File: src/rtl/rom_arbiter.sv
// Round-robin arbiter that shares one 1-cycle-latency ROM between two read ports.
// Each port has a one-deep registered response buffer with valid/ready back-pressure.
module rom_arbiter #(
  parameter  int unsigned MEM_WORDS = 8192,
  localparam int unsigned ADR_WIDTH = $clog2(MEM_WORDS)
) (
  input  logic                 CLK,
  input  logic                 RST,
  input  logic                 REQ0,
  input  logic [ADR_WIDTH-1:0] ADDR0,
  output logic                 GNT0,
  output logic                 RVALID0,
  output logic [31:0]          RDATA0,
  input  logic                 RREADY0,
  input  logic                 REQ1,
  input  logic [ADR_WIDTH-1:0] ADDR1,
  output logic                 GNT1,
  output logic                 RVALID1,
  output logic [31:0]          RDATA1,
  input  logic                 RREADY1,
  output logic                 ROM_EN,
  output logic [ADR_WIDTH-1:0] ROM_A,
  input  logic [31:0]          ROM_DO
);

  localparam int unsigned DATA_W = 32;
  localparam int unsigned NPORTS = 2;

  typedef enum logic [1:0] {S_IDLE, S_WAIT, S_RESP} state_e;

  state_e              state_q [NPORTS];
  state_e              state_d [NPORTS];
  logic [DATA_W-1:0]   rdata_q [NPORTS];
  logic [DATA_W-1:0]   rdata_d [NPORTS];
  logic [NPORTS-1:0]   rvalid_q, rvalid_d;
  logic                last_q, last_d;
  logic [NPORTS-1:0]   req, rready, elig, gnt;

  assign req    = {REQ1, REQ0};
  assign rready = {RREADY1, RREADY0};

  // State register; last_q=1 makes port0 win the first tie after reset
  always_ff @(posedge CLK) begin
    if (RST) begin
      for (int i = 0; i < NPORTS; i++) begin
        state_q[i] <= S_IDLE;
        rdata_q[i] <= '0;
      end
      rvalid_q <= '0;
      last_q   <= 1'b1;
    end else begin
      for (int i = 0; i < NPORTS; i++) begin
        state_q[i] <= state_d[i];
        rdata_q[i] <= rdata_d[i];
      end
      rvalid_q <= rvalid_d;
      last_q   <= last_d;
    end
  end

  // Arbitration and ROM-side outputs
  always_comb begin
    elig = '0;
    gnt  = '0;
    for (int i = 0; i < NPORTS; i++) begin
      elig[i] = req[i] && ((state_q[i] == S_IDLE) ||
                           ((state_q[i] == S_RESP) && rready[i]));
    end
    if (!RST) begin
      if (elig == 2'b11) gnt = last_q ? 2'b01 : 2'b10;
      else               gnt = elig;
    end
    GNT0   = gnt[0];
    GNT1   = gnt[1];
    ROM_EN = |gnt;
    ROM_A  = gnt[0] ? ADDR0 : (gnt[1] ? ADDR1 : {ADR_WIDTH{1'b0}});
  end

  // Per-port next state; the response buffer captures ROM_DO on the WAIT cycle
  always_comb begin
    last_d   = last_q;
    rvalid_d = '0;
    if (gnt[0])      last_d = 1'b0;
    else if (gnt[1]) last_d = 1'b1;
    for (int i = 0; i < NPORTS; i++) begin
      state_d[i] = state_q[i];
      rdata_d[i] = rdata_q[i];
      case (state_q[i])
        S_IDLE: if (gnt[i]) state_d[i] = S_WAIT;
        S_WAIT: begin
          state_d[i] = S_RESP;
          rdata_d[i] = ROM_DO;
        end
        S_RESP: if (rready[i]) state_d[i] = gnt[i] ? S_WAIT : S_IDLE;
        default: state_d[i] = S_IDLE;
      endcase
      rvalid_d[i] = (state_d[i] == S_RESP);
    end
  end

  assign RVALID0 = rvalid_q[0];
  assign RVALID1 = rvalid_q[1];
  assign RDATA0  = rdata_q[0];
  assign RDATA1  = rdata_q[1];

endmodule
File: config.mk
export PLATFORM = asap7
export DESIGN_NAME = rom_arbiter
export DESIGN_NICKNAME = d
export VERILOG_FILES = /design/src/rtl/rom_arbiter.sv
export SDC_FILE = /design/constraint.sdc
export NUM_CORES = 1
export LEC_CHECK = 0
export BUFFER_PORTS_ARGS = -buffer_cell BUFx2_ASAP7_75t_R
export CAP_MARGIN = 15
export CORE_AREA = 1 1 11.6 11.8
export CORNER = TC
export CTS_CLUSTER_SIZE = 12
export DETAILED_ROUTE_END_ITERATION = 16
export DIE_AREA = 0 0 12.6 12.8
export HOLD_SLACK_MARGIN = 6.0
export PLACE_DENSITY = 0.66
export SETUP_SLACK_MARGIN = 15.0
export SKIP_CTS_REPAIR_TIMING = 1
export SLEW_MARGIN = 10
export SYNTH_ARGS = -nofsm -noshare
export SYNTH_HDL_FRONTEND = slang
export SYNTH_SLANG_ARGS = --single-unit
File: constraint.sdc
# times in ps, capacitances in fF
create_clock -name CLK -period 370 [get_ports CLK]
set_input_delay 74 -clock CLK [delete_from_list [all_inputs] [get_ports CLK]]
set_output_delay 74 -clock CLK [all_outputs]
set_load 5 [all_outputs]
# After elaboration in Yosys (flattened, before gate mapping)
# Memory sizes are Yosys's and may differ from the RTL's.
# Index checks and enable logic that the tools add are counted.
[op_classes] eq_ne=7 bitwise_logic=4 reduce_logical=10 n_mux=24
[op_table] cell="$mux 32" count=4
[op_table] cell="$mux 13" count=2
[op_table] cell="$mux 2" count=9
[op_table] cell="$pmux 2 s3" count=2
[op_table] cell="$eq 2x2->1 const B" count=5
[op_table] cell="$mux 1" count=7
[op_table] cell="$eq 2x1->1 const B" count=2
[op_table] cell="$logic_and 1x1->1" count=4
[op_table] cell="$logic_not 2->1" count=2
[op_table] cell="$or 1x1->1" count=4
[op_table] cell="$logic_or 1x1->1" count=2
[op_table] cell="$reduce_bool 2->1" count=1
[op_table] cell="$reduce_or 2->1" count=1
[word_totals] mem_bits_rw=68 elab_cells=49 output_inout_bits=82 reg_bits=3 n_memories=2 in_bits=64
[memory_table] memory="rdata_q" words=2 width=32 read_ports=2 rd_clocked_by_memory_dff=0 wr=2 line_no="33" rtl="logic [DATA_W-1:0] rdata_q [NPORTS];"
[memory_table] memory="state_q" words=2 width=2 read_ports=2 rd_clocked_by_memory_dff=0 wr=2 line_no="31" rtl="state_e state_q [NPORTS];"

# Depth between registers and ports, before layout
# Gate-level depths: netlist of run 1.
[depth] word_depth=11 depth_mapped=7 depth_no_buf=5

# Least setup slack after synthesis of run 1
# Ideal clock, no wire load.
[synth_path] path_kind="input to output" start="input port REQ1" end="output port ROM_A[12]" slack_ps=61.8 required_time_ps=296.0 path_stages=5 n_path_buf=0 arrival_time_ps=234.2 path_cell_list="OA211x2 -> AOI21x1 -> NAND2x1 -> INVx1 -> AO32x1"
[synth_between] elab_cells_between_ends=6 cone_classes="eq/ne: 1; mux: 4; reduce/logical: 1"
[synth_lines] item="start: declaration" line_no="15" rtl="input logic REQ1,"
[synth_lines] item="$logic_and 1x1->1" line_no="66" rtl="elig[i] = req[i] && ((state_q[i] == S_IDLE) ||"
[synth_lines] item="$eq 2x2->1" line_no="70" rtl="if (elig == 2'b11) gnt = last_q ? 2'b01 : 2'b10;"
[synth_lines] item="$mux 2" line_no="70"
[synth_lines] item="$mux 2" line_no="69" rtl="if (!RST) begin"
[synth_lines] item="via GNT0" line_no="11" rtl="output logic GNT0,"
[synth_lines] item="$mux 13" line_no="76" rtl="ROM_A = gnt[0] ? ADDR0 : (gnt[1] ? ADDR1 : {ADR_WIDTH{1'b0}});"
[synth_lines] item="end: declaration" line_no="22" rtl="output logic [ADR_WIDTH-1:0] ROM_A,"
# The timed path passes the listed nets, and every way through them passes these cells.

==> flow_metrics.tcl, run 1 <==
set metrics [dict create \
    status "completed" \
    multi_input_area_sq_um 18.3 \
    timing.hold.ws_ps 26.0 \
    syn-num-nets 409 \
    io_buffers 145 \
    endpoint_kind "primary output" \
    dieArea_sq_um 161 \
    n_antenna_cell 0 \
    via_count 3813 \
    syn_to_final_growth_pct 33.7 \
    relSlewSlack_pct 55.1 \
    die_width_um 12.6 \
    first_pass_iters 5 \
    critPathBufInv 1 \
    critPathSlowestCell "DFFHQNx1" \
    grt_pass1_wl_mm 1.76 \
    hp-class "in2reg" \
    crit_family "compound AO/OA/AOI/OAI gates" \
    fin_ws_ps 10.3 \
    period_needed_ps 360 \
    post-place-ws_ps 11.0 \
    num-fill-cells 610 \
    cts_tree "built" \
    fin_nets 554 \
    crit_chain "OA211x2 > NAND2x2 > AND4x1 > AO21x1 > BUFx3" \
    postSynthAreaPerCell_sq_um 0.127 \
    cap_violations 0 \
    criticalPathCategory "reg2out" \
    ys_types 18 \
    mostFrequentLayoutCell "BUFx2" \
    synthCells 345 \
    cts_buffer_depth 2 \
    io_pins 146 \
    cts_made_buffers 9 \
    mostFrequentLayoutCells "BUFx2, INVx1, DFFHQNx1" \
    cp_max_fo 6 \
    seq_area_sq_um 20.1 \
    max_freq_ghz 2.78 \
    synth-seq-cells 69 \
    clk_latency_ps 62 \
    gp_congestion 0.586 \
    skew_ps 5.85 \
    initial_utilization_pct 39.5 \
    drt_iter0_drc 81 \
    worst_pin_slew_ps 144 \
    cts_sinks 69 \
    power_density_nw_per_um2 9370 \
    h-tree-depth 3 \
    grt_max_degree 66 \
    final_util_pct 52.9 \
    cts_root_buf "BUFx2" \
    yosysSeqAreaShare_pct 45.9 \
    p_total_mw 0.549 \
    slew_violations 0 \
    yosysWarnings 1 \
    hold_viol 0 \
    critPathRequiredTime_ps 296 \
    core_area_sq_um 111 \
    max_stage_delay_ps 66 \
    viasPerCell 6.67 \
    grt.total_usage_pct 8.39 \
    ir_worst_vdd_mv 3.63 \
    rsz0062_at_grt "yes" \
    grt_pass1_vias 3662 \
    antenna_left 0 \
    cts.clk_slew.worst_paths_ps 33 \
    rows 39 \
    m3_length_um 500 \
    drt-m2-wl_um 413 \
    arrival_ps 286 \
    fp.dieH_um 12.8 \
    wl_mm 1.14 \
    synth_area_sq_um 43.8 \
    place_hpwl_um 784 \
    routed-wl-m4_um 168 \
    setup_viol 0 \
    overflow 0 \
    start_kind "flip-flop" \
    routedWlPerCell_um 1.99 \
    post-route-period-util_pct 97.2 \
    p_leak_nw 56.9 \
    drive_gt1_share_pct 54.3 \
    drc_errors 0 \
]
[final cells by class]
cell class / count / share of cell area (%)
flip-flops and latches: 69 / 34.4
well taps: 78 / 3.88
inverters: 72 / 5.42
repair buffers: 165 / 22.7
multi-input cells: 173 / 31.2
clock buffers: 15 / 2.39
[power by group]
| group | total (mW) | switching (mW) | leakage [nW] | internal [mW] |
|---|---|---|---|---|
| clock network | 0.132 | 0.0722 | 1.57 | 0.0595 |
| registers | 0.249 | 0.00511 | 15.5 | 0.244 |
| logic | 0.168 | 0.0903 | 39.9 | 0.0780 |
[cell families (layout without fill, tap and decap cells)]
kind of cell           after synthesis  in the layout  share of synthesized area (%)
AO/OA/AOI/OAI                      150            150                           35.7
buffers and inverters              104            252                           13.0
flip-flops                          69             69                           45.9
AND/OR/NAND/NOR                     22             23                           5.36
[synth_stat cells (all sizes together)]
cell	number	area share, %
AND2	13	3.5
AND4	1	0.23
AO21	65	13
AO32	12	3.2
AOI21	3	0.80
AOI211	1	0.40
BUF	32	5.9
DFFHQN	69	46
INV	72	7.2
NAND2	6	1.2
NOR2	1	0.20
OA21	1	0.23
OA211	67	18
OAI21	1	0.27
OR3	1	0.20
[per-layer routing]
metal | vias up | global-route usage [%] | part of all wire (%)
M3 | 293 | 15.2 | 44
M1 | 1469 | - | -
M4 | 78 | 4.98 | 15
M2 | 1973 | 17.5 | 36
M6 | 0 | 0 | 0
M7 | - | 0 | 0
M5 | 0 | 3.87 | 5.0
[final timing paths]
| kind | startpoint | slack (ps) | cells after the start | endpoint |
|---|---|---|---|---|
| setup / recovery | state_q[0][2]$_SDFF_PP0_ | 10 | 5 | ROM_A[11] |
| hold / removal | RST | 26 | 2 | rvalid_q[1]$_SDFF_PP0_ |
| hold reg to reg | last_q$_SDFFE_PP1P_ | 75 | 2 | last_q$_SDFFE_PP1P_ |
| setup reg to reg | rvalid_q[1]$_SDFF_PP0_ | 114 | 4 | rdata_q[0][53]$_SDFFE_PP0P_ |
[flip-flops by register name, indices dropped and copies added (netlist names)]
name	flops
rvalid_q	1
rdata_q	64
last_q	1
state_q	3
[through the flow]
step                area [sq um]  setup TNS, ps  cells
floorplan                   43.8              0    345
global placement            55.1              0    547
detailed placement          55.1              0    547
CTS                         56.5           -330    562
global route                58.6          -22.9    572
finish                      58.6              0    572
Power figures use the tool's default switching activity.
==> inputs of run 2 (changes only) <==
- ABC_AREA: default -> 1
- CORE_AREA: 1 1 11.6 11.8 -> 1 1 12 12.2
- DIE_AREA: 0 0 12.6 12.8 -> 0 0 13 13.2
- PLACE_DENSITY: 0.66 -> 0.65
==> run 2 against run 1 <==
Compared with the run above:
- global-route usage down 1.5 points
- die area up 6.4%
- synthesized cell count up 4.3%
- first-iteration DRC count down 8.6%
- sequential power up 3%
- worst hold slack better by 2.1 ps
- critical path type unchanged
- largest power group unchanged
- highest routed layer unchanged
==> flow_metrics.tcl, run 2 <==
set metrics [dict create \
    yosysTopAreaCellShare_pct 42.8 \
    cts_root_buf "BUFx4" \
    viasPerCell 6.00 \
    synth_common_cells "INVx1, NAND2x1, DFFHQNx1, OA211x2, BUFx2" \
    core_area_sq_um 121 \
    reg.largest.list "rdata_q x64, state_q x3" \
    synth_area_leaders "DFFHQNx1, OA211x2, NAND2x1, INVx1, NAND3x1" \
    synth_area_leader_cell "DFFHQNx1" \
    grt_max_degree 66 \
    io_pins 146 \
    period_needed_ps 356 \
    use_m2_pct 14.6 \
    relSlewSlack_pct 58.1 \
    use_m4_pct 5.17 \
    syn-num-nets 424 \
    endpoint_kind "primary output" \
    critPathRequiredTime_ps 296 \
    drt_iter0_drc 74 \
    synthAdderAreaFrac_pct 0 \
    synthArstFlopShare_pct 0 \
    clk_latency_ps 61 \
    wl_um 989 \
    routedWlPerCell_um 1.66 \
    via_count 3583 \
    yosys.area_share.simple_pct 22.4 \
    ys_types 20 \
    design_area_sq_um 61.5 \
    io_buffers 145 \
    fin_ws_ps 13.7 \
    rsz0062_at_grt "yes" \
    slew_violations 0 \
    cts_made_buffers 9 \
    fin_nets 575 \
    rows 41 \
    cap_violations 0 \
    yosysSeqAreaShare_pct 42.8 \
    n_antenna_cell 0 \
    skew_ps 3.92 \
    status "completed" \
    yosysWarnings 1 \
    post-place-ws_ps 42.2 \
    cts_sinks 69 \
    max_freq_ghz 2.81 \
    gp_congestion 0.539 \
    grt.busiest_layer "M2" \
    cts.clk_slew.worst_paths_ps 22 \
    cts_tree "built" \
    initial_utilization_pct 38.7 \
    mostFrequentLayoutCell "BUFx2" \
    dieArea_sq_um 172 \
    first_pass_iters 4 \
    synth_area_sq_um 47.0 \
    synthCells 360 \
    start_kind "flip-flop" \
    ir_worst_vdd_mv 3.77 \
    hold_viol 0 \
    setup_viol 0 \
    synth_comb_area_leader "simple AND/OR/NAND/NOR gates" \
    synth-seq-cells 69 \
    postSynthAreaPerCell_sq_um 0.131 \
    final_util_pct 50.7 \
    place_area_sq_um 58.0 \
    post-route-period-util_pct 96.3 \
    die_width_um 13 \
    cp_max_fo 6 \
    criticalPathCategory "reg2out" \
    grt_use_m3_pct 11.5 \
    power_density_nw_per_um2 8930 \
    grt_pass1_wl_mm 1.54 \
    fp.dieH_um 13.2 \
    drive_gt1_share_pct 50.1 \
    syn_to_final_growth_pct 30.9 \
    overflow 0 \
    top_register "rdata_q" \
    largest_reg_flops 64 \
    hp-class "in2reg" \
    place_hpwl_um 701 \
    worst_pin_slew_ps 134 \
    h-tree-depth 3 \
    timing.hold.ws_ps 28.2 \
    synth_flop_cell "DFFHQNx1" \
    antenna_left 0 \
    p_leak_nw 55.4 \
    grt.total_usage_pct 6.87 \
    mostFrequentLayoutCells "BUFx2, INVx1, NAND2x1" \
    synth-compound-area-share_pct 22.3 \
    p_total_mw 0.549 \
    synth-xor-area-share_pct 0 \
    drc_errors 0 \
    grt_pass1_vias 3371 \
    arrival_ps 282 \
    cts_buffer_depth 2 \
]
run 2: cell types whose count changed after synthesis, sizes merged, moves of 2 or more:
cell and change:
INV +2, AND2 -12, AOI21 +11, AO21 -65
NOR2 +6, BUF -6, NOR3 +2, OA211 -3
NAND2 +71, AO32 -12, OAI21 +11, NAND3 +13
run 2: cells by family after synthesis:
family / Yosys count
and+or+nand+nor: 101
buffers and inverters: 100
AOI/OAI and AO/OA: 90
DFF: 69
run 2: final cells by class:
class	count	area, sq um
well taps	82	2.39
fillers	647	59.8
flip-flops and latches	69	20.1
repair buffers	165	13.0
inverters	74	3.27
multi-input cells	192	21.3
clock buffers	14	1.37
clock inverters	1	0.0729
run 2: worst paths after layout:
kind	cells past startpoint	slack, ps	end	start
worst max-delay path	7	14	ROM_A[8]	state_q[0][2]$_SDFF_PP0_
worst min register to register	2	75	rvalid_q[1]$_SDFF_PP0_	state_q[0][2]$_SDFF_PP0_
worst max register to register	5	99	rdata_q[0][39]$_SDFFE_PP0P_	rvalid_q[1]$_SDFF_PP0_
worst min-delay path	2	28	rvalid_q[1]$_SDFF_PP0_	RST
run 2: critical path, stage by stage (launching register included):
cell      delay, ps
DFFHQNx1         68
NAND2x2          22
BUFx3            23
NOR3x2           20
BUFx3            32
OAI21x1          16
AOI21x1          12
BUFx3            25
run 2: power by group:
group | switching (mW) | internal (mW) | total [mW] | leakage, nW
Sequential | 0.0126 | 0.245 | 0.257 | 15.4
Clock | 0.0724 | 0.0624 | 0.135 | 1.63
Combinational | 0.0906 | 0.0665 | 0.157 | 38.3
run 2: metrics by stage:
step	TNS, ps	cells
after floorplan	0	360
after global placement	0	567
after detailed placement	0	567
after CTS	-121	582
after global routing	0	597
final	0	597
run 2: routing by layer:
| metal | vias up | routed length [um] |
|---|---|---|
| M1 | 1454 | - |
| M2 | 1815 | 374 |
| M3 | 241 | 415 |
| M4 | 73 | 144 |
| M5 | 0 | 55 |
| M6 | 0 | 0 |
| M7 | - | 0 |
